This design was run with a modified .lib file in place of the original IHP SG13G2 PDK's. Gate delays, capacitances and power were changed (see the excerpt below), so these are not the results of the original IHP SG13G2. The PDK's .lef, .gds and wire RC files are unchanged.

<file path="src/rtl/jtsdram_bankchk.sv">
// ---------------------------------------------------------------------------
// jtsdram_bankchk
//   Per-bank SDRAM traffic generator and checker. One instance sits on one
//   SDRAM bank port. A pass walks 2^AW word addresses starting at 0, stepping
//   by `stride` (0 behaves as 1). Each access is a read, or a write when `we`
//   is set and the LFSR picks one. Every completed read is compared against
//   `data_ref` and mismatches are counted in a saturating error counter.
//   Pacing between accesses is either frame-synchronised (issue only while
//   LVBL is high) or LFSR-randomised (0..15 extra cycles, LVBL ignored).
//
//   Optional feature: define JTSDRAM_FAILLOG_EN to capture the address and
//   read data of the first mismatch after reset/clr. When the macro is not
//   defined, fail_addr/fail_data are tied to 0 and no capture logic exists.
//
// Parameters
//   AW    bank address width (words)
//   DW    compared data width
//   EW    error counter width (saturating)
//   SEED  LFSR reset value, must be non-zero
//
// Ports
//   clk        system clock
//   rst_n      asynchronous active-low reset
//   LVBL       vertical blank (low during blank); paces non-slow issue
//   start      1-cycle pulse: begin a pass at address 0 (aborts a running one)
//   clr        1-cycle pulse: clear bad, err_cnt and the fail log
//   slow       1: random gap between accesses, LVBL ignored
//   we         1: writes allowed, picked randomly per access
//   stride     address increment, 0 treated as 1
//   data_ref   expected data for the current address
//   ack        controller accepted the request
//   rdy        access completed, data_read valid this cycle
//   data_read  read data
//   addr       access address
//   rd / wr    read / write request, held until ack (never both high)
//   busy       pass in progress
//   done       pass complete, held until the next start
//   bad        sticky mismatch flag
//   err_cnt    saturating mismatch count
//   fail_addr  address of the first mismatch
//   fail_data  read data of the first mismatch
// ---------------------------------------------------------------------------
module jtsdram_bankchk #(
    parameter int          AW   = 22,
    parameter int          DW   = 16,
    parameter int          EW   = 16,
    parameter logic [15:0] SEED = 16'hACE1
) (
    input  logic          clk,
    input  logic          rst_n,
    input  logic          LVBL,
    input  logic          start,
    input  logic          clr,
    input  logic          slow,
    input  logic          we,
    input  logic [AW-1:0] stride,
    input  logic [DW-1:0] data_ref,
    input  logic          ack,
    input  logic          rdy,
    input  logic [DW-1:0] data_read,
    output logic [AW-1:0] addr,
    output logic          rd,
    output logic          wr,
    output logic          busy,
    output logic          done,
    output logic          bad,
    output logic [EW-1:0] err_cnt,
    output logic [AW-1:0] fail_addr,
    output logic [DW-1:0] fail_data
);

    typedef enum logic [2:0] {IDLE, REQ, WAIT, GAP, DONE} state_t;

    state_t        state, state_nx;
    logic [15:0]   lfsr;
    logic          lfsr_fb;
    logic [AW-1:0] cnt;
    logic [AW-1:0] step;
    logic [3:0]    gap;
    logic          wrtng;     // current access is a write
    logic          pend;      // an accepted access has not completed yet
    logic          skip;      // next rdy belongs to an aborted access
    logic          begin_pass;
    logic          abort;
    logic          acc_done;
    logic          last_acc;
    logic          wr_pick;
    logic          mismatch;

    // Fibonacci LFSR, taps 16,14,13,11
    assign lfsr_fb    = lfsr[15] ^ lfsr[13] ^ lfsr[12] ^ lfsr[10];
    assign wr_pick    = we & lfsr[0];
    assign step       = (stride == '0) ? AW'(1) : stride;
    assign last_acc   = &cnt;
    assign begin_pass = start && (state == IDLE || state == DONE);
    assign abort      = start && busy;
    // A start in WAIT aborts, so its rdy must not count as a completion.
    assign acc_done   = (state == WAIT) && rdy && !skip && !start;
    assign mismatch   = acc_done && !wrtng && (data_read != data_ref);

    always_comb begin
        // NOTE: always_comb assigns a default first so no path can infer a latch.
        state_nx = state;
        case (state)
            IDLE, DONE: if (start) state_nx = REQ;
            REQ:        state_nx = WAIT;
            WAIT: begin
                if (acc_done) begin
                    if (last_acc)           state_nx = DONE;
                    else if (!slow && LVBL) state_nx = REQ;
                    else                    state_nx = GAP;
                end
            end
            GAP:     if (slow ? (gap == 4'd0) : LVBL) state_nx = REQ;
            default: state_nx = IDLE;
        endcase
        if (abort) state_nx = REQ;
    end

    always_ff @(posedge clk or negedge rst_n) begin
        if (!rst_n) begin
            state <= IDLE;
            lfsr  <= SEED;
            addr  <= '0;
            cnt   <= '0;
            gap   <= '0;
            rd    <= 1'b0;
            wr    <= 1'b0;
            wrtng <= 1'b0;
            busy  <= 1'b0;
            done  <= 1'b0;
            pend  <= 1'b0;
            skip  <= 1'b0;
        end else begin
            // NOTE: registers use non-blocking assignments so all of them sample pre-edge values.
            state <= state_nx;
            lfsr  <= {lfsr[14:0], lfsr_fb};

            if (rdy)                    pend <= 1'b0;
            else if (ack && (rd || wr)) pend <= 1'b1;

            if (rdy) skip <= 1'b0;

            if (begin_pass || abort) begin
                addr <= '0;
                cnt  <= '0;
                busy <= 1'b1;
                done <= 1'b0;
                rd   <= 1'b0;
                wr   <= 1'b0;
                // An access already accepted by the controller will still
                // complete later; remember to discard that rdy.
                if (abort && !rdy && (pend || (ack && (rd || wr))))
                    skip <= 1'b1;
            end else begin
                case (state)
                    REQ: begin
                        rd    <= !wr_pick;
                        wr    <= wr_pick;
                        wrtng <= wr_pick;
                    end
                    WAIT: begin
                        if (ack || acc_done) begin
                            rd <= 1'b0;
                            wr <= 1'b0;
                        end
                        if (acc_done) begin
                            addr <= addr + step;
                            cnt  <= cnt + AW'(1);
                            gap  <= lfsr[3:0];
                            if (last_acc) begin
                                busy <= 1'b0;
                                done <= 1'b1;
                            end
                        end
                    end
                    GAP: if (gap != 4'd0) gap <= gap - 4'd1;
                    default: ;
                endcase
            end
        end
    end

    // Error accounting: clr has priority over a same-cycle mismatch.
    always_ff @(posedge clk or negedge rst_n) begin
        if (!rst_n) begin
            bad     <= 1'b0;
            err_cnt <= '0;
        end else if (clr) begin
            bad     <= 1'b0;
            err_cnt <= '0;
        end else if (mismatch) begin
            bad <= 1'b1;
            if (err_cnt != '1) err_cnt <= err_cnt + EW'(1);
        end
    end

`ifdef JTSDRAM_FAILLOG_EN
    // bad is still low exactly when no mismatch has been seen since reset/clr,
    // so it doubles as the "first mismatch" qualifier.
    always_ff @(posedge clk or negedge rst_n) begin
        if (!rst_n) begin
            fail_addr <= '0;
            fail_data <= '0;
        end else if (clr) begin
            fail_addr <= '0;
            fail_data <= '0;
        end else if (mismatch && !bad) begin
            fail_addr <= addr;
            fail_data <= data_read;
        end
    end
`else
    assign fail_addr = '0;
    assign fail_data = '0;
`endif

endmodule
</file>
<file path="config.mk">
export PLATFORM = ihp-sg13g2
export DESIGN_NAME = jtsdram_bankchk
export DESIGN_NICKNAME = d
export VERILOG_FILES = /design/src/rtl/jtsdram_bankchk.sv
export SDC_FILE = /design/constraint.sdc
export NUM_CORES = 1
export LEC_CHECK = 0
export ABC_AREA = 1
export BUFFER_PORTS_ARGS = -buffer_cell sg13g2_buf_4
export CAP_MARGIN = 20
export CORE_MARGIN = 20
export CORE_UTILIZATION = 55
export CTS_CLUSTER_DIAMETER = 60
export CTS_CLUSTER_SIZE = 5
export DETAILED_ROUTE_END_ITERATION = 10
export GPL_ROUTABILITY_DRIVEN = 0
export LIB_FILES = /design/modified/sg13g2_stdcell_typ_1p20V_25C.lib
export PLACE_DENSITY = 0.82
export SLEW_MARGIN = 20
export SYNTH_ARGS = -nofsm -noshare
export SYNTH_HDL_FRONTEND = slang
export SYNTH_SLANG_ARGS = --single-unit
</file>
<file path="constraint.sdc">
create_clock -name clk -period 3.89 [get_ports clk]
set_input_delay 0.5835 -clock clk [delete_from_list [all_inputs] [get_ports clk]]
set_output_delay 0.5835 -clock clk [all_outputs]
set_load 0.01 [all_outputs]
</file>
<file path="ihp-sg13g2_excerpts/config.mk">
# Excerpt of ihp-sg13g2/config.mk
# The design's config.mk overrides what is set with ?=.
export DONT_USE_CELLS += \
sg13g2_lgcp_1 \
sg13g2_sighold \
sg13g2_slgcp_1 \
sg13g2_dfrbp_2
export IO_PLACER_V ?= Metal2
export IO_PLACER_H ?= Metal3
export CORE_MARGIN ?= 17.5
export PLACE_DENSITY ?= 0.65
export MIN_ROUTING_LAYER    ?= Metal2
export MAX_ROUTING_LAYER    ?= Metal5
</file>
<file path="ihp-sg13g2_excerpts/tech.lef">
# Excerpt of ihp-sg13g2/lef/sg13g2_tech.lef
LAYER Metal1
  TYPE ROUTING ;
  DIRECTION HORIZONTAL ;
  PITCH 0.42 ;
  WIDTH 0.16 ;
END Metal1
LAYER Metal2
  TYPE ROUTING ;
  DIRECTION VERTICAL ;
  PITCH 0.48 ;
  WIDTH 0.20 ;
END Metal2
LAYER Metal3
  TYPE ROUTING ;
  DIRECTION HORIZONTAL ;
  PITCH 0.42 ;
  WIDTH 0.20 ;
END Metal3
LAYER Metal4
  TYPE ROUTING ;
  DIRECTION VERTICAL ;
  PITCH 0.48 ;
  WIDTH 0.20 ;
END Metal4
LAYER Metal5
  TYPE ROUTING ;
  DIRECTION HORIZONTAL ;
  PITCH 0.42 ;
  WIDTH 0.20 ;
END Metal5
# Excerpt of ihp-sg13g2/lef/sg13g2_stdcell.lef
SITE CoreSite
  CLASS CORE ;
  SIZE 0.48 BY 3.78 ;
END CoreSite
</file>
<file path="ihp-sg13g2_excerpts/setRC.tcl">
# Excerpt of ihp-sg13g2/setRC.tcl
# Resistance in kohm and capacitance in pF, per um of wire. Final timing uses extracted values instead.
set_layer_rc -layer Metal2 -resistance 2.53519E-03 -capacitance 1.69121E-04
set_layer_rc -layer Metal3 -resistance 1.54329E-03 -capacitance 1.82832E-04
set_layer_rc -layer Metal4 -resistance 6.31424E-04 -capacitance 1.66454E-04
set_layer_rc -layer Metal5 -resistance 6.84051E-04 -capacitance 8.57431E-05
set_wire_rc -signal -resistance 2.07259E-03 -capacitance 1.73072E-04
set_wire_rc -clock -resistance 2.48603E-03 -capacitance 1.44812E-04
</file>
<file path="ihp-sg13g2_excerpts/modified/cells.lib">
/* modified .lib (not the original values) */
/* An excerpt, not the whole library; the values are the modified ones that the flow read. Cells:
   for some kinds of gate, the type with the most total area after synthesis (run 1). It also covers
   part of the worst setup path after layout (run 1). Delay tables are given for some arcs of that
   path, cut to the rows and columns near its slews and loads. Further tables are examples, with
   their first few index points only. Other cells, attributes and tables are omitted. */
/* /design/modified/sg13g2_stdcell_typ_1p20V_25C.lib (modified) */
library (sg13g2_stdcell_typ_1p20V_25C) {
  delay_model : table_lookup;
  capacitive_load_unit (1,pf);
  leakage_power_unit : "1pW";
  time_unit : "1ns";
  voltage_unit : "1V";
  nom_voltage : 1.2;
  power_lut_template (POWER_7x7ds1) {
    variable_1 : input_transition_time;
    variable_2 : total_output_net_capacitance;
  }
  lu_table_template (TIMING_DELAY_7x7ds1) {
    variable_1 : input_net_transition;
    variable_2 : total_output_net_capacitance;
  }
  power_lut_template (passive_POWER_7x1ds1) {
    variable_1 : input_transition_time;
  }
  cell (sg13g2_a21oi_1) {
    area : 9.072;
    cell_leakage_power : 72.1205;
    pin (Y) {
      direction : "output";
      function : "!((A1*A2)+B1)";
      max_capacitance : 0.3;
    }
    pin (A1) {
      direction : "input";
      capacitance : 0.00259197;
    }
    pin (A2) {
      direction : "input";
      capacitance : 0.00262256;
    }
    pin (B1) {
      direction : "input";
      capacitance : 0.00247533;
    }
  }
  cell (sg13g2_a21oi_2) {
    area : 14.5152;
    pin (Y) {
      direction : "output";
      function : "!((A1*A2)+B1)";
      max_capacitance : 0.6;
      timing () {
        related_pin : "A2";
        timing_sense : negative_unate;
        timing_type : combinational;
        cell_rise (TIMING_DELAY_7x7ds1) {
          index_1 ("0.0186, 0.0966");
          index_2 ("0.001, 0.0468, 0.078");
          values ( \
            "0.0846524, 0.3083, 0.458248", \
            "0.130391, 0.363301, 0.51346" \
          );
        }
      }
    }
    pin (A1) {
      direction : "input";
      capacitance : 0.00499921;
    }
    pin (A2) {
      direction : "input";
      capacitance : 0.00522904;
    }
    pin (B1) {
      direction : "input";
      capacitance : 0.00485049;
    }
  }
  cell (sg13g2_and2_1) {
    area : 9.072;
    cell_leakage_power : 143.114;
    pin (X) {
      direction : "output";
      function : "(A*B)";
      max_capacitance : 0.3;
      timing () {
        related_pin : "A";
        timing_sense : positive_unate;
        timing_type : combinational;
        cell_rise (TIMING_DELAY_7x7ds1) {
          index_1 ("0.0186, 0.0966, 0.174");
          index_2 ("0.001, 0.0234, 0.039");
          values ( \
            "0.0901646, 0.183712, 0.243148", \
            "0.133943, 0.228813, 0.288146", \
            "0.162671, 0.258665, 0.318305" \
          );
        }
      }
    }
    pin (A) {
      direction : "input";
      capacitance : 0.0022883;
    }
    pin (B) {
      direction : "input";
      capacitance : 0.00228251;
    }
  }
  cell (sg13g2_buf_1) {
    area : 7.2576;
    cell_leakage_power : 99.2853;
    pin (X) {
      direction : "output";
      function : "A";
      max_capacitance : 0.3;
    }
    pin (A) {
      direction : "input";
      capacitance : 0.00194652;
    }
  }
  cell (sg13g2_buf_16) {
    area : 45.36;
    pin (X) {
      direction : "output";
      function : "A";
      max_capacitance : 4.8;
      timing () {
        related_pin : "A";
        timing_sense : positive_unate;
        timing_type : combinational;
        cell_fall (TIMING_DELAY_7x7ds1) {
          index_1 ("0.0186, 0.0966");
          index_2 ("0.001, 0.3744");
          values ( \
            "0.0795349, 0.163246", \
            "0.126198, 0.211539" \
          );
        }
      }
    }
    pin (A) {
      direction : "input";
      capacitance : 0.0146629;
    }
  }
  cell (sg13g2_dfrbpq_1) {
    area : 48.9888;
    cell_leakage_power : 306.31;
    pin (Q) {
      direction : "output";
      function : "IQ";
      max_capacitance : 0.3;
      timing () {
        related_pin : "CLK";
        timing_sense : non_unate;
        timing_type : rising_edge;
        cell_rise (TIMING_DELAY_7x7ds1) {
          index_1 ("0.0186, 0.0966, 0.174");
          index_2 ("0.001, 0.0234, 0.039");
          values ( \
            "0.24541, 0.347843, 0.415849", \
            "0.304396, 0.407732, 0.47592", \
            "0.344697, 0.447843, 0.516013" \
          );
        }
      }
    }
    pin (CLK) {
      direction : "input";
      capacitance : 0.00243732;
      internal_power () {
        rise_power (passive_POWER_7x1ds1) {
          index_1 ("0.0186, 0.0966");
          values ( \
            "0.00706995, 0.00682272" \
          );
        }
      }
    }
    pin (D) {
      direction : "input";
      capacitance : 0.00124927;
    }
    pin (RESET_B) {
      direction : "input";
      capacitance : 0.00447626;
    }
    ff (IQ,IQN) {
      clear : "RESET_B'";
      clocked_on : "CLK";
      next_state : "D";
    }
  }
  cell (sg13g2_inv_1) {
    area : 5.4432;
    cell_leakage_power : 37.1719;
    pin (Y) {
      direction : "output";
      function : "!(A)";
      max_capacitance : 0.3;
      timing () {
        related_pin : "A";
        timing_sense : negative_unate;
        timing_type : combinational;
        cell_rise (TIMING_DELAY_7x7ds1) {
          index_1 ("0.0186, 0.0966, 0.174");
          index_2 ("0.001, 0.0234, 0.039");
          values ( \
            "0.0263228, 0.108668, 0.164015", \
            "0.0509868, 0.163045, 0.220598", \
            "0.0633079, 0.206118, 0.270383" \
          );
        }
      }
      internal_power () {
        related_pin : "A";
        rise_power (POWER_7x7ds1) {
          index_1 ("0.0186, 0.0966");
          index_2 ("0.001, 0.0234");
          values ( \
            "0.00163984, 0.00210873", \
            "0.00163935, 0.00184772" \
          );
        }
      }
    }
    pin (A) {
      direction : "input";
      capacitance : 0.00249468;
    }
  }
  cell (sg13g2_nand2_1) {
    area : 7.2576;
    cell_leakage_power : 44.6851;
    pin (Y) {
      direction : "output";
      function : "!(A*B)";
      max_capacitance : 0.3;
    }
    pin (A) {
      direction : "input";
      capacitance : 0.00274163;
    }
    pin (B) {
      direction : "input";
      capacitance : 0.00282921;
    }
  }
  cell (sg13g2_nand3_1) {
    area : 9.072;
    pin (Y) {
      direction : "output";
      function : "!(A*B*C)";
      max_capacitance : 0.3;
      timing () {
        related_pin : "A";
        timing_sense : negative_unate;
        timing_type : combinational;
        cell_fall (TIMING_DELAY_7x7ds1) {
          index_1 ("0.0186, 0.0966");
          index_2 ("0.001, 0.0234, 0.039");
          values ( \
            "0.0729231, 0.299203, 0.453688", \
            "0.115238, 0.360354, 0.515719" \
          );
        }
      }
    }
    pin (A) {
      direction : "input";
      capacitance : 0.00273578;
    }
    pin (B) {
      direction : "input";
      capacitance : 0.00285902;
    }
    pin (C) {
      direction : "input";
      capacitance : 0.00283021;
    }
  }
  cell (sg13g2_nor2_1) {
    area : 7.2576;
    cell_leakage_power : 59.7049;
    pin (Y) {
      direction : "output";
      function : "!(A+B)";
      max_capacitance : 0.3;
      internal_power () {
        related_pin : "B";
        rise_power (POWER_7x7ds1) {
          index_1 ("0.0186, 0.0966, 0.174");
          index_2 ("0.001, 0.0234, 0.039");
          values ( \
            "0.00234026, 0.00277798, 0.00278061", \
            "0.00225287, 0.00251261, 0.00254983", \
            "0.00241431, 0.00248944, 0.00250939" \
          );
        }
      }
    }
    pin (A) {
      direction : "input";
      capacitance : 0.00301027;
    }
    pin (B) {
      direction : "input";
      capacitance : 0.00288987;
    }
  }
  cell (sg13g2_nor2_2) {
    area : 10.8864;
    pin (Y) {
      direction : "output";
      function : "!(A+B)";
      max_capacitance : 0.3;
      timing () {
        related_pin : "A";
        timing_sense : negative_unate;
        timing_type : combinational;
        cell_rise (TIMING_DELAY_7x7ds1) {
          index_1 ("0.0186, 0.0966");
          index_2 ("0.001, 0.0234");
          values ( \
            "0.0681527, 0.183731", \
            "0.10852, 0.236834" \
          );
        }
      }
    }
    pin (A) {
      direction : "input";
      capacitance : 0.00574529;
    }
    pin (B) {
      direction : "input";
      capacitance : 0.00554828;
    }
  }
  cell (sg13g2_o21ai_1) {
    area : 9.072;
    cell_leakage_power : 81.0496;
    pin (Y) {
      direction : "output";
      function : "!((A1+A2)*B1)";
      max_capacitance : 0.3;
      timing () {
        related_pin : "A1";
        timing_sense : negative_unate;
        timing_type : combinational;
        cell_rise (TIMING_DELAY_7x7ds1) {
          index_1 ("0.0186, 0.0966");
          index_2 ("0.001, 0.0234");
          values ( \
            "0.124994, 0.418182", \
            "0.178301, 0.47878" \
          );
        }
      }
    }
    pin (A1) {
      direction : "input";
      capacitance : 0.0023938;
    }
    pin (A2) {
      direction : "input";
      capacitance : 0.00237183;
    }
    pin (B1) {
      direction : "input";
      capacitance : 0.00227884;
    }
  }
  cell (sg13g2_or2_1) {
    area : 9.072;
    cell_leakage_power : 71.2349;
    pin (X) {
      direction : "output";
      function : "(A+B)";
      max_capacitance : 0.3;
      timing () {
        related_pin : "A";
        timing_sense : positive_unate;
        timing_type : combinational;
        cell_rise (TIMING_DELAY_7x7ds1) {
          index_1 ("0.0186, 0.0966, 0.174");
          index_2 ("0.001, 0.0234");
          values ( \
            "0.079477, 0.172501", \
            "0.131878, 0.225639", \
            "0.165671, 0.260658" \
          );
        }
      }
    }
    pin (A) {
      direction : "input";
      capacitance : 0.00190094;
    }
    pin (B) {
      direction : "input";
      capacitance : 0.00176878;
    }
  }
  cell (sg13g2_tielo) {
    area : 7.2576;
    cell_leakage_power : 53.2202;
    pin (L_LO) {
      direction : "output";
      function : "0";
    }
  }
  cell (sg13g2_xnor2_1) {
    area : 14.5152;
    cell_leakage_power : 210.348;
    pin (Y) {
      direction : "output";
      function : "!(A^B)";
      max_capacitance : 0.3;
      timing () {
        related_pin : "A";
        timing_sense : non_unate;
        timing_type : combinational;
        cell_rise (TIMING_DELAY_7x7ds1) {
          index_1 ("0.0186, 0.0966");
          index_2 ("0.001, 0.0234, 0.039");
          values ( \
            "0.0745227, 0.255389, 0.378595", \
            "0.112255, 0.299459, 0.423164" \
          );
        }
      }
    }
    pin (A) {
      direction : "input";
      capacitance : 0.00393525;
    }
    pin (B) {
      direction : "input";
      capacitance : 0.00356182;
    }
  }
}
</file>
Results with the modified .lib:
Word-level counts from Yosys, hierarchy flattened. Index checks and enable logic that the tools add are counted.

Memory bits (writable): 0. Output and inout port bits: 81. Memory bits (read-only): 0. Logic and storage cells: 119. Bits in latches: 0. Register bits: 91. Memories: 0.

Bitwise gates (word level): 5. Reductions and logical operators: 43. Shifts and indexed selects: 0. Equality and inequality tests: 12. Divide/modulo/power cells: 0. Order comparisons: 0. $add $sub $neg: 4. $mul: 0. Mux-type cells: 41.

Operator list (number): 22-bit two-way mux (7); 16-bit two-way mux (3); 22-bit by 1-bit adder with 22-bit output (second input constant) (1); 22-bit adder (1); 22-bit logical NOT (1); 22-bit AND reduction (1); 1-bit two-way mux (19); 16-bit by 1-bit adder with 16-bit output (second input constant) (1); 16-bit inequality test (1); 16-bit inequality test (second input constant) (1); 3-bit two-way mux (5); 2-bit nonzero test (7); 3-bit case mux with 4 select lines (1); 1-bit logical AND (11); 3-bit inequality test (second input constant) (3); 4-bit two-way mux (2); 4-bit case mux with 2 select lines (1); 2-bit AND reduction (4); 3-bit by 2-bit equality test with 1-bit output (second input constant) (2); 1-bit logical NOT (6); 3-bit AND reduction (2); 1-bit logical OR (5); 4-bit logical NOT (1); 2-bit inequality test (second input constant) (2); other kinds (14) (17).

Depth between registers and ports, before layout. Gate-level depths: netlist (run 1).

Depth after elaboration: 8. Mapped depth: 28. Mapped depth without buffers: 28.

Least setup slack after synthesis (run 1). No wires, ideal clock.

Path type: input -> register. Start: in stride[6]. End: reg addr[21]. Stages: 28. Library setup time: 0.203 ns. Setup slack: 0.344 ns. Arrival time: 3.342 ns. Path through: nor2_2 > nand2_2 > nor2_2 > nand3_1 > nand2_2 > nand3_1 > nand2_2 > nand2_2 > nand2_2 > nand2_2 > nand2_2 > nand2_2 > nand2_2 > nand2_2 > nand2_2 > nand2_2 > nand2_2 > nand3_1 > nand2_2 > nand2_2 > nand2_2 > nand2_2 > nand2_2 > nand2_2 > nand2_1 > nand2_2 > nand3_1 > nand2_2.

Cells in the longest elaborated chain, start to end: 6.

RTL lines: start: declaration (RTL line 56) `input logic [AW-1:0] stride,`; 22-bit logical NOT (RTL line 93) `assign step = (stride == '0) ? AW'(1) : stride;`; 22-bit two-way mux * (RTL line 93); 22-bit adder * (RTL line 168) `addr <= addr + step;`; 22-bit two-way mux * (RTL line 167) `if (acc_done) begin`; 22-bit two-way mux * (RTL line 156) `case (state)`; 22-bit two-way mux * (RTL line 144) `if (begin_pass || abort) begin`; end signal: assignment (RTL line 168); end: declaration (RTL line 61) `output logic [AW-1:0] addr,`.

Mark *: on every way between the ends. The rest lies on a longest branch, timed or not. The select of a mux whose other input is x is not followed. A chain may end at the register's enable or synchronous reset.

Worst setup path after layout (run 1).
Start: in stride[17]. End: reg addr[20].

Same word-level chain as after synthesis.

Cells and area after synthesis (run 1), for the excerpt's cell types.
Cells by type: dfrbpq_1 (number 91, area 4458.0 µm²); inv_1 (number 133, area 723.9 µm²); nor2_1 (number 83, area 602.4 µm²); nand2_1 (number 70, area 508.0 µm²); o21ai_1 (number 56, area 508.0 µm²); a21oi_1 (number 46, area 417.3 µm²); buf_1 (number 46, area 333.8 µm²); xnor2_1 (number 21, area 304.8 µm²); nand3_1 (number 29, area 263.1 µm²); nor2_2 (number 13, area 141.5 µm²); and2_1 (number 7, area 63.5 µm²); or2_1 (number 3, area 27.2 µm²); a21oi_2 (number 1, area 14.5 µm²); tielo (number 1, area 7.3 µm²); types not in the excerpt (16) (number 127, area 1393.1 µm²); total (number 727, area 9766.5 µm²).

Cell delays on the worst setup path of the routed design (run 1). Loads are pin plus wire capacitance. Wire resistance can move a delay away from a plain table lookup.

Path type: input -> register. Arrival at the input port: 0.5835 ns.

Arcs: buf_16 (pins A -> X, edge in and out fall -> fall, input wire delay 0.0002 ns, slew at the input 0.0003 ns, load 0.0101 pF, cell delay 0.0706 ns); nor2_2 (pins A -> Y, edge in and out fall -> rise, input wire delay 0.0001 ns, slew at the input 0.0218 ns, load 0.0068 pF, cell delay 0.0997 ns); nand2_2 (pins B -> Y, edge in and out rise -> fall, input wire delay 0.0001 ns, slew at the input 0.0788 ns, load 0.0105 pF, cell delay 0.1240 ns); nor2_2 (pins A -> Y, edge in and out fall -> rise, input wire delay 0.0002 ns, slew at the input 0.0859 ns, load 0.0077 pF, cell delay 0.1410 ns); nand3_1 (pins B -> Y, edge in and out rise -> fall, input wire delay 0.0001 ns, slew at the input 0.0996 ns, load 0.0062 pF, cell delay 0.1886 ns); nand2_2 (pins B -> Y, edge in and out fall -> rise, input wire delay 0.0001 ns, slew at the input 0.1377 ns, load 0.0060 pF, cell delay 0.1092 ns); nand3_1 (pins A -> Y, edge in and out rise -> fall, input wire delay 0.0000 ns, slew at the input 0.0775 ns, load 0.0090 pF, cell delay 0.1908 ns); nand2_2 (pins B -> Y, edge in and out fall -> rise, input wire delay 0.0001 ns, slew at the input 0.1813 ns, load 0.0124 pF, cell delay 0.1479 ns); nand2_2 (pins A -> Y, edge in and out rise -> fall, input wire delay 0.0001 ns, slew at the input 0.1076 ns, load 0.0096 pF, cell delay 0.1222 ns); nand3_1 (pins A -> Y, edge in and out fall -> rise, input wire delay 0.0001 ns, slew at the input 0.0954 ns, load 0.0085 pF, cell delay 0.1274 ns); nand3_1 (pins B -> Y, edge in and out rise -> fall, input wire delay 0.0001 ns, slew at the input 0.1159 ns, load 0.0068 pF, cell delay 0.2020 ns); nand2_2 (pins A -> Y, edge in and out fall -> rise, input wire delay 0.0000 ns, slew at the input 0.1432 ns, load 0.0125 pF, cell delay 0.1174 ns); (+3 left out); nand2_2 (pins A -> Y, edge in and out fall -> rise, input wire delay 0.0001 ns, slew at the input 0.0856 ns, load 0.0141 pF, cell delay 0.1017 ns); nand2_2 (pins A -> Y, edge in and out rise -> fall, input wire delay 0.0001 ns, slew at the input 0.0917 ns, load 0.0062 pF, cell delay 0.1011 ns); nand2b_2 (pins B -> Y, edge in and out fall -> rise, input wire delay 0.0000 ns, slew at the input 0.0715 ns, load 0.0082 pF, cell delay 0.0761 ns); nand2_2 (pins A -> Y, edge in and out rise -> fall, input wire delay 0.0000 ns, slew at the input 0.0648 ns, load 0.0090 pF, cell delay 0.0994 ns); a21oi_2 (pins A2 -> Y, edge in and out fall -> rise, input wire delay 0.0000 ns, slew at the input 0.0752 ns, load 0.0106 pF, cell delay 0.1660 ns); nand2_2 (pins B -> Y, edge in and out rise -> fall, input wire delay 0.0001 ns, slew at the input 0.1321 ns, load 0.0074 pF, cell delay 0.1333 ns); nand2_2 (pins A -> Y, edge in and out fall -> rise, input wire delay 0.0001 ns, slew at the input 0.0750 ns, load 0.0220 pF, cell delay 0.1197 ns); nand2_2 (pins B -> Y, edge in and out rise -> fall, input wire delay 0.0002 ns, slew at the input 0.1147 ns, load 0.0125 pF, cell delay 0.1489 ns); nand2_2 (pins A -> Y, edge in and out fall -> rise, input wire delay 0.0003 ns, slew at the input 0.0935 ns, load 0.0040 pF, cell delay 0.0730 ns); nand2b_1 (pins B -> Y, edge in and out rise -> fall, input wire delay 0.0000 ns, slew at the input 0.0808 ns, load 0.0061 pF, cell delay 0.1334 ns); nand3_1 (pins A -> Y, edge in and out fall -> rise, input wire delay 0.0001 ns, slew at the input 0.0887 ns, load 0.0045 pF, cell delay 0.0988 ns); nand2_1 (pins A -> Y, edge in and out rise -> fall, input wire delay 0.0000 ns, slew at the input 0.0923 ns, load 0.0017 pF, cell delay 0.0914 ns).

Arrival time: 3.8879 ns. Required time: 4.1042 ns. Setup slack: 0.2163 ns.

Results with the modified .lib:
==> results of run 1 <==
-- registers in the layout, indices dropped and copies added, names as in the netlist --
register,cells
bad,1
err_cnt,16
wrtng,1
rd,1
addr,22
busy,1
done,1
wr,1
state,3
gap,4
skip,1
pend,1
cnt,22
lfsr,16
-- repair_timing --
item                                    4_1_cts  5_1_grt
endpoints found under the setup margin        0       13
hold buffers                                  0        0
setup buffers                                 0       20
resized for setup                             0       14
-- kinds of logic after synthesis --
group / Yosys count / share of synthesized area
other: 1 / 0.0007431
xor gates and xnor gates: 31 / 0.04607
and+or+nand+nor: 299 / 0.2634
AOI/OAI and AO/OA: 122 / 0.1196
buffers and inverters: 183 / 0.1137
DFF: 91 / 0.4565
-- synthesized netlist by cell type --
cell type and instances:
inv_1 133, dfrbpq_1 91, nor2_1 83, nand2_1 70, o21ai_1 56, a21oi_1 46
buf_1 46, nand2_2 36, nand3_1 29, nor3_1 21, xnor2_1 21, nor2_2 13
nand2b_1 11, nor2b_1 11, a22oi_1 10, xor2_1 10, nand4_1 8, and2_1 7
a21o_1 6, a221oi_1 3, buf_4 3, nor4_1 3, or2_1 3, a21oi_2 1
buf_2 1, nand2b_2 1, nor2b_2 1, nor3_2 1, nor4_2 1, tielo 1
-- routing by layer --
| layer | track usage | share of wire | vias up | routed length, µm |
|---|---|---|---|---|
| Metal1 | - | - | 2624 | - |
| Metal4 | 0 | 0.031 | 0 | 615 |
| Metal3 | 0.1257 | 0.39 | 130 | 7823 |
| Metal2 | 0.2465 | 0.58 | 2231 | 11710 |
| Metal5 | 0 | 0 | - | 0 |
-- area by class of cell --
| type | instances | area, µm² | area share |
|---|---|---|---|
| Clock buffer | 17 | 391.9 | 0.03238 |
| Timing Repair Buffer | 161 | 2012 | 0.1662 |
| Clock inverter | 5 | 27.22 | 0.002249 |
| Sequential cell | 91 | 4460 | 0.3685 |
| Tie cell | 38 | 275.8 | 0.02279 |
| Inverter | 133 | 723.9 | 0.05981 |
| Multi-Input combinational cell | 452 | 4213 | 0.3481 |
-- worst max-delay path, cell delays in order --
cell      delay (ps)
buf_16            70
nor2_2           100
nand2_2          120
nor2_2           140
nand3_1          190
nand2_2          110
nand3_1          190
nand2_2          150
nand2_2          120
nand3_1          130
nand3_1          200
nand2_2          120
nand2_2          110
nand2_2          100
nand2_2          100
nand2_2          100
nand2_2          100
nand2b_2          80
nand2_2          100
a21oi_2          170
nand2_2          130
nand2_2          120
nand2_2          150
nand2_2           70
nand2b_1         130
nand3_1          100
nand2_1           90
-- per-stage QoR --
step | std cells | TNS (ps) | hold WS (ps) | total power, W | setup slack (ps)
6_report | 897 | 0 | 322.2 | 0.001824 | 216.3
5_1_grt | 897 | -516.8 | 324.4 | 0.001932 | -98.35
4_1_cts | 877 | 0 | 325.5 | 0.001814 | 235.3
3_5_place_dp | 855 | -145.4 | 307.5 | 0.001365 | -65.46
3_3_place_gp | 855 | 0 | 294.3 | 0.001341 | 41.26
2_1_floorplan | 764 | 0 | 291.6 | 0.001194 | 344.4
-- worst min-delay path by stage --
stage	endpoint	startpoint	slack, ps	depth (start not counted)
after floorplan	lfsr[6]$_DFF_PN1_	lfsr[5]$_DFF_PN1_	290	0
after global placement	lfsr[9]$_DFF_PN0_	lfsr[8]$_DFF_PN0_	290	0
after detailed placement	lfsr[7]$_DFF_PN1_	lfsr[6]$_DFF_PN1_	310	0
after CTS	lfsr[6]$_DFF_PN1_	lfsr[5]$_DFF_PN1_	330	0
after global routing	lfsr[9]$_DFF_PN0_	lfsr[8]$_DFF_PN0_	320	0
final	lfsr[6]$_DFF_PN1_	lfsr[5]$_DFF_PN1_	320	0
-- report_power, final --
group	total (W)	internal, W	switching (W)
Combinational	0.000445	0.000171	0.000274
Sequential	0.000933	0.000886	0.0000477
Clock	0.000445	0.000231	0.000214
Total	0.00182	0.00129	0.000535
==> results.md, run 1 <==
* Crit start category: input port
* Vias in the first global route at 4973
* Tap cells at 0
* Fin crit period at 3674 ps
* CP endpoint: addr[20]$_DFFE_PN0P_
* Slew margin rel. at 0.8086
* Crit path launch: stride[17]
* Worst R2R End: err_cnt[6]$_DFFE_PN0P_
* Die Span X at 173.3 µm
* Peak VDD IR at 2155 µV
* Die height at 173.3 µm
* Maximum fanout along the worst path at 4
* I/O Buffers at 105
* Ranking of synthesized cells by area: dfrbpq_1 (46%), inv_1 (7.4%), nor2_1 (6.2%), nand2_1 (5.2%), o21ai_1 (5.2%)
* P per Cell Area at 150.7 nW/µm²
* Outcome: finished with violations
* Netlist Area Pre-Place at 9767 µm²
* Final hold vios at 0
* Initial antenna violation count at 0
* Commonest non-fill, non-tap cell in the layout: inv_1
* Clock Pin Slew Worst Setup and Hold Paths at 40 ps
* Synth top area share at 0.4565
* Filler cell count at 805
* F_max at 272.2 MHz
* First-pass GRT wire length at 31750 µm
* Total wire length at 20150 µm
* Diode count at 0
* Clock tree buffer depth at 2
* Pin count of the biggest net entering global routing at 17
* Worst-margin pin slew at 479.9 ps
* Core Region at 17090 µm²
* Die area at 30020 µm²
* Initial Utilization at 0.5716
* Post-synth cell types at 30
* Hpwl dp at 16310 µm
* Grt ovf at 0
* Total GRT Usage at 0.08936
* Worst reg2reg path depth at 19
* Vias after detailed routing at 4985
* Most frequent cells in the layout: inv_1 (138), buf_4 (102), dfrbpq_1 (90)
* Crit. End Element: flop
* Slew Limit Fails at 0
* Pins over their fanout limit at 1
* Syn Inst Count at 727
* CTS buffer count at 17
* Clock Latency Late Sink at 410 ps
* Via-to-Cell Ratio at 5.557
* First drt pass iteration count at 4
* CTS tree: built
* Top-Level Pins at 144
* Max-cap viol count at 0
* Drc violations at 0
* Crit Path Category: in -> reg
* Final antenna-violating net count at 0
* H-tree Lvls at 4
* Drt wl/cell at 22.47 µm
* Syn_area_per_cell at 13.43 µm²
* Layout area overhead at 23.93%
* Share of layout cells above drive strength 1 at 0.2051
* Warnings from Yosys at 1
* Leakage power at 333.3 nW
* Synth area leader: dfrbpq_1
* Iter 0 DRT Violations at 222
* Utilization of the core after routing at 0.7083
* # clock sinks at 91
* Placed cell areas at 11430 µm²
* Hold Path Class: reg -> reg
* Clock root buffer: buf_4
* Finished layout cell area at 12100 µm²
* Failing checks: max-fanout violations
* Layout Skew at 8.018 ps
* FF+latch count, synth at 91
* Final period util at 0.9444
* RSZ-0062 raised after global routing: yes
* R2R Path Start: err_cnt[3]$_DFFE_PN0P_
* Internal reg-to-reg setup slack at 270 ps
* WP data required at 4100 ps
* # rows at 34
* # setup viols final at 0
* Worst EP arrival at 3890 ps
* NumNets Final at 957
* Post-synthesis sequential area ratio at 0.4565
No activity file was read; power rests on OpenSTA's default activity.
==> run 2: changes to the inputs <==
--- a/config.mk
+++ b/config.mk
@@ -16,6 +16,8 @@
 export GPL_ROUTABILITY_DRIVEN = 0
 export LIB_FILES = /design/modified/sg13g2_stdcell_typ_1p20V_25C.lib
 export PLACE_DENSITY = 0.82
+export RECOVER_POWER = 50
+export SKIP_CTS_REPAIR_TIMING = 1
 export SLEW_MARGIN = 20
 export SYNTH_ARGS = -nofsm -noshare
 export SYNTH_HDL_FRONTEND = slang
Results with the modified .lib:
==> run 2 against run 1 <==
Against the previous run: the run still ends with max-fanout violations unresolved; sequential cell count unchanged; global-route usage unchanged; non-clock buffer count unchanged; clock-buffer cell count unchanged; clock power about the same; first-iteration DRC count down 15%; core utilization down 0.27 points; power down 0.32%; register-to-register slack worse by 20 ps; critical path type unchanged.
==> results.md, run 2 (same netlist as run 1, synthesis figures left out) <==
* Outcome: finished with violations
* Failing checks: max-fanout violations
* Peak VDD IR at 2146 µV
* Final hold vios at 0
* Drt wl/cell at 22.50 µm
* Pins over their fanout limit at 1
* Slew margin rel. at 0.8313
* Grt ovf at 0
* Vias in the first global route at 4973
* Finished layout cell area at 12060 µm²
* Crit path largest cell delay at 200 ps
* Crit start category: input port
* CP dominant cell by count: nand2_2
* Leakage power at 332.8 nW
* Max-cap viol count at 0
* Fin crit period at 3672 ps
* Worst path slowest cell: nand3_1
* Final antenna-violating net count at 0
* Hold Path Class: reg -> reg
* Layout area overhead at 23.46%
* Final period util at 0.9441
* # rows at 34
* Share of layout cells above drive strength 1 at 0.1862
* Metal3 wire length at 7812 µm
* Most frequent cells in the layout: inv_1 (138), dfrbpq_1 (91), buf_4 (86)
* P per Cell Area at 150.8 nW/µm²
* Fin Setup TNS at 0 ps
* First drt pass iteration count at 4
* NumNets Final at 957
* Worst EP arrival at 3890 ps
* Layout Skew at 7.951 ps
* Maximum fanout along the worst path at 4
* Vias after detailed routing at 4985
* Family with the most delay on the worst path: simple AND/OR/NAND/NOR gates
* Drc violations at 0
* WP data required at 4100 ps
* Hold WS at 322.0 ps
* Fin cells at 897
* Initial antenna violation count at 0
* Diode count at 0
* # setup viols final at 0
* Top-Level Pins at 144
* Hpwl dp at 16310 µm
* H-tree Lvls at 4
* Die Span X at 173.3 µm
* Buf/Inv on CP at 1
* # clock sinks at 91
* CTS tree: built
* Die area at 30020 µm²
* F_max at 272.3 MHz
* CTS buffer count at 17
* DR WL Metal4 at 599 µm
* Slew Limit Fails at 0
* Crit Path Category: in -> reg
* Pin count of the biggest net entering global routing at 17
* Largest regs: addr: 22 flops, cnt: 22 flops
* Total GRT Usage at 0.08936
* Clock Pin Slew Worst Setup and Hold Paths at 40 ps
* Commonest non-fill, non-tap cell in the layout: inv_1
* Clock root buffer: buf_4
* Via-to-Cell Ratio at 5.557
* Clock tree buffer depth at 2
* Crit. End Element: flop
* Iter 0 DRT Violations at 188
* Total wire length at 20180 µm
* Filler cell count at 810
* Die height at 173.3 µm
* First-pass GRT wire length at 31750 µm
* Metal2 Wirelength at 11770 µm
* Max Used Layer: Metal4
* Tap cells at 0
* Placed Cells at 855
* Placed cell areas at 11430 µm²
* Core Region at 17090 µm²
* I/O Buffers at 105
* Worst-margin pin slew at 423.0 ps
* RSZ-0062 raised after global routing: yes
* Clock Latency Late Sink at 410 ps
* Initial Utilization at 0.5716
==> run 2: cell types whose count changed in the layout (fill, tap and decap cells not counted), sizes merged <==
cell,change
buf,-10
dlygate4sd2,+10
==> run 2: layout make-up <==
type	instances	area, µm²	share of cell area
Clock buffer	17	391.9	0.03250
Clock inverter	5	27.22	0.002257
Inverter	133	723.9	0.06004
Multi-Input combinational cell	452	4213	0.3494
Sequential cell	91	4458	0.3697
Tie cell	38	275.8	0.02287
Timing Repair Buffer	161	1969	0.1633
==> run 2: layer usage <==
metal | up-vias | GRT usage
Metal5 | - | 0
Metal1 | 2627 | -
Metal3 | 129 | 0.1257
Metal2 | 2229 | 0.2465
Metal4 | 0 | 0
==> run 2: worst paths after layout <==
kind | startpoint | depth (start not counted) | slack [ps] | endpoint
worst min register to register | lfsr[6]$_DFF_PN1_ | 0 | 320 | lfsr[7]$_DFF_PN1_
max in group asynchronous | rst_n | 5 | 2130 | err_cnt[12]$_DFFE_PN0P_
worst max register to register | err_cnt[0]$_DFFE_PN0P_ | 19 | 250 | err_cnt[6]$_DFFE_PN0P_
worst max-delay path | stride[17] | 27 | 220 | addr[20]$_DFFE_PN0P_
min in group asynchronous | rst_n | 1 | 600 | cnt[5]$_DFFE_PN0P_
worst min-delay path | lfsr[6]$_DFF_PN1_ | 0 | 320 | lfsr[7]$_DFF_PN1_
==> run 2: where the power goes <==
group	internal (W)	switching, W
clock	0.000231	0.000213
sequential	0.000885	0.0000466
combinational	0.000167	0.000273
total	0.00128	0.000533
==> run 2: metrics by stage <==
step                        util  worst slack, ps  power (W)
after floorplan                -            344.4   0.001194
after global placement    0.6691            41.26   0.001341
after detailed placement  0.6691           -65.46   0.001365
after CTS                 0.6937            235.3   0.001814
after global routing      0.7057           -147.9   0.001927
final                     0.7057            217.6   0.001818
==> run 3: changes to the inputs <==
--- a/config.mk
+++ b/config.mk
@@ -15,10 +15,11 @@
 export DETAILED_ROUTE_END_ITERATION = 10
 export GPL_ROUTABILITY_DRIVEN = 0
 export LIB_FILES = /design/modified/sg13g2_stdcell_typ_1p20V_25C.lib
-export PLACE_DENSITY = 0.82
+export PLACE_DENSITY_LB_ADDON = 0.25
 export RECOVER_POWER = 50
 export SKIP_CTS_REPAIR_TIMING = 1
 export SLEW_MARGIN = 20
 export SYNTH_ARGS = -nofsm -noshare
 export SYNTH_HDL_FRONTEND = slang
 export SYNTH_SLANG_ARGS = --single-unit
+export TNS_END_PERCENT = 50
Results with the modified .lib:
==> run 3 against run 2 <==
Against the previous run: the run still ends with max-fanout violations unresolved; power shrank 0.54%; worst hold slack improved by 2.0 ps; critical path depth down 3; non-clock buffer count is 5 higher; global-route usage shrank 0.18 points; setup slack gained 42 ps; fmax rose by 1.2%; die area unchanged; via count is 0.46% lower; clock skew down 0.70 ps; critical path type is now reg -> reg; critical endpoint is now cnt[13]$_DFFE_PN0P_; highest routed layer unchanged.
==> results.md, run 3 (same netlist as run 1, synthesis figures left out) <==
* NumNets Final at 962
* CTS tree: built
* Pin count of the biggest net entering global routing at 17
* Layout Skew at 7.252 ps
* I/O Buffers at 105
* Diode count at 0
* # rows at 34
* Fin crit period at 3630 ps
* RSZ-0062 raised after global routing: yes
* Core Region at 17090 µm²
* Largest regs: addr: 22 flops, cnt: 22 flops
* Crit start category: flop
* Clock tree buffer depth at 2
* Tap cells at 0
* Most frequent cells in the layout: inv_1 (138), buf_4 (102), dfrbpq_1 (88)
* WP data required at 4050 ps
* Placed Cells at 860
* Slew Limit Fails at 0
* Final antenna-violating net count at 0
* Drt wl/cell at 21.93 µm
* Filler cell count at 849
* End of the worst hold path: lfsr[6]$_DFF_PN1_
* Hold Startpoint: lfsr[5]$_DFF_PN1_
* Initial antenna violation count at 0
* Initial Utilization at 0.5716
* Maximum fanout along the worst path at 3
* Crit. End Element: flop
* Internal reg-to-reg setup slack at 260 ps
* Crit path largest cell delay at 340 ps
* Total power at 0.001808 W
* Final period util at 0.9332
* First drt pass iteration count at 4
* Leakage power at 324.2 nW
* Via-to-Cell Ratio at 5.501
* Die Span X at 173.3 µm
* P per Cell Area at 150.1 nW/µm²
* CP dominant cell by count: buf_1
* Peak VDD IR at 2521 µV
* Layout area overhead at 23.33%
* Clock Latency Late Sink at 410 ps
* Worst R2R End: cnt[13]$_DFFE_PN0P_
* Worst path slowest cell: nor4_2
* Hpwl dp at 16080 µm
* # clock sinks at 91
* Drc violations at 0
* Hold Path Class: reg -> reg
* Worst reg2reg path depth at 24
* Pins over their fanout limit at 1
* CTS buffer count at 17
* Vias after detailed routing at 4962
* Failing checks: max-fanout violations
* Final hold vios at 0
* Slew margin rel. at 0.8080
* Fin cells at 902
* R2R Path Start: cnt[0]$_DFFE_PN0P_
* Clock root buffer: buf_4
* Crit Path Category: reg -> reg
* Die area at 30020 µm²
* Top-Level Pins at 144
* Family with the most delay on the worst path: simple AND/OR/NAND/NOR gates
* Iter 0 DRT Violations at 233
* Final worst slack at 259.9 ps
* Die height at 173.3 µm
* Worst EP arrival at 3800 ps
* Clock Pin Slew Worst Setup and Hold Paths at 40 ps
* Hold depth at 0
* First-pass GRT wire length at 30990 µm
* Total wire length at 19790 µm
* # setup viols final at 0
* Grt ovf at 0
* Outcome: finished with violations
* Commonest non-fill, non-tap cell in the layout: inv_1
* H-tree Lvls at 4
* Max-cap viol count at 0
* Buf/Inv on CP at 14
* F_max at 275.5 MHz
* Vias in the first global route at 4982
* Worst path cell trace: nand2_1 > inv_1 > nand2_1 > nor2b_2 > inv_1 > nor2_1 > inv_1 > nor3_2 > nand3_1 > nor4_2 > nand2_2 > buf_1 > buf_1 > buf_1 > buf_1 > buf_1 > buf_1 > buf_1 > buf_1 > buf_1 > buf_1 > buf_1 > xnor2_1 > o21ai_1
* Worst slack at placement at -113.8 ps
* Worst-margin pin slew at 481.4 ps
* Total GRT Usage at 0.08760
* Share of layout cells above drive strength 1 at 0.2007
==> run 3: layout make-up <==
type / instances / area, µm² / share of cell area
flip-flops and latches: 91 / 4463 / 0.3705
repair buffers: 166 / 1954 / 0.1622
clock buffers: 17 / 391.9 / 0.03253
inverters: 133 / 723.9 / 0.06010
clock inverters: 5 / 27.22 / 0.002259
multi-input cells: 452 / 4209 / 0.3495
tie cells: 38 / 275.8 / 0.02290
==> run 3: layer usage <==
metal | wire [µm] | part of all wire | GRT usage
Metal2 | 11320 | 0.57 | 0.2308
Metal3 | 8111 | 0.41 | 0.1315
Metal4 | 354 | 0.018 | 0
Metal5 | 0 | 0 | 0
==> run 3: metrics by stage <==
| step | util | TNS, ps | instance area, µm² | hold slack (ps) |
|---|---|---|---|---|
| after CTS | 0.6958 | 0 | 11890 | 325.5 |
| after floorplan | - | 0 | 10040 | 291.6 |
| final | 0.7049 | 0 | 12050 | 324.0 |
| after detailed placement | 0.6713 | -330.8 | 11470 | 303.4 |
| after global routing | 0.7049 | -1234 | 12050 | 333.1 |
| after global placement | 0.6713 | 0 | 11470 | 299.4 |
==> run 3: power breakdown <==
part	total (W)	switching [W]	internal [W]
Clock	0.000444	0.000213	0.000231
Sequential	0.000933	0.0000477	0.000886
Combinational	0.000430	0.000266	0.000165
==> run 3: how the worst max path moves through the flow <==
stage                                       to                from  slack (ps)  depth (start not counted)
after floorplan           addr[21]$_DFFE_PN0P_           stride[6]         340                         28
after global placement    addr[21]$_DFFE_PN0P_           stride[6]           3                         29
after detailed placement  addr[20]$_DFFE_PN0P_           stride[6]        -110                         27
after CTS                  cnt[19]$_DFFE_PN0P_  cnt[0]$_DFFE_PN0P_         170                         19
after global routing      addr[18]$_DFFE_PN0P_          stride[11]        -140                         27
final                      cnt[13]$_DFFE_PN0P_  cnt[0]$_DFFE_PN0P_         260                         24
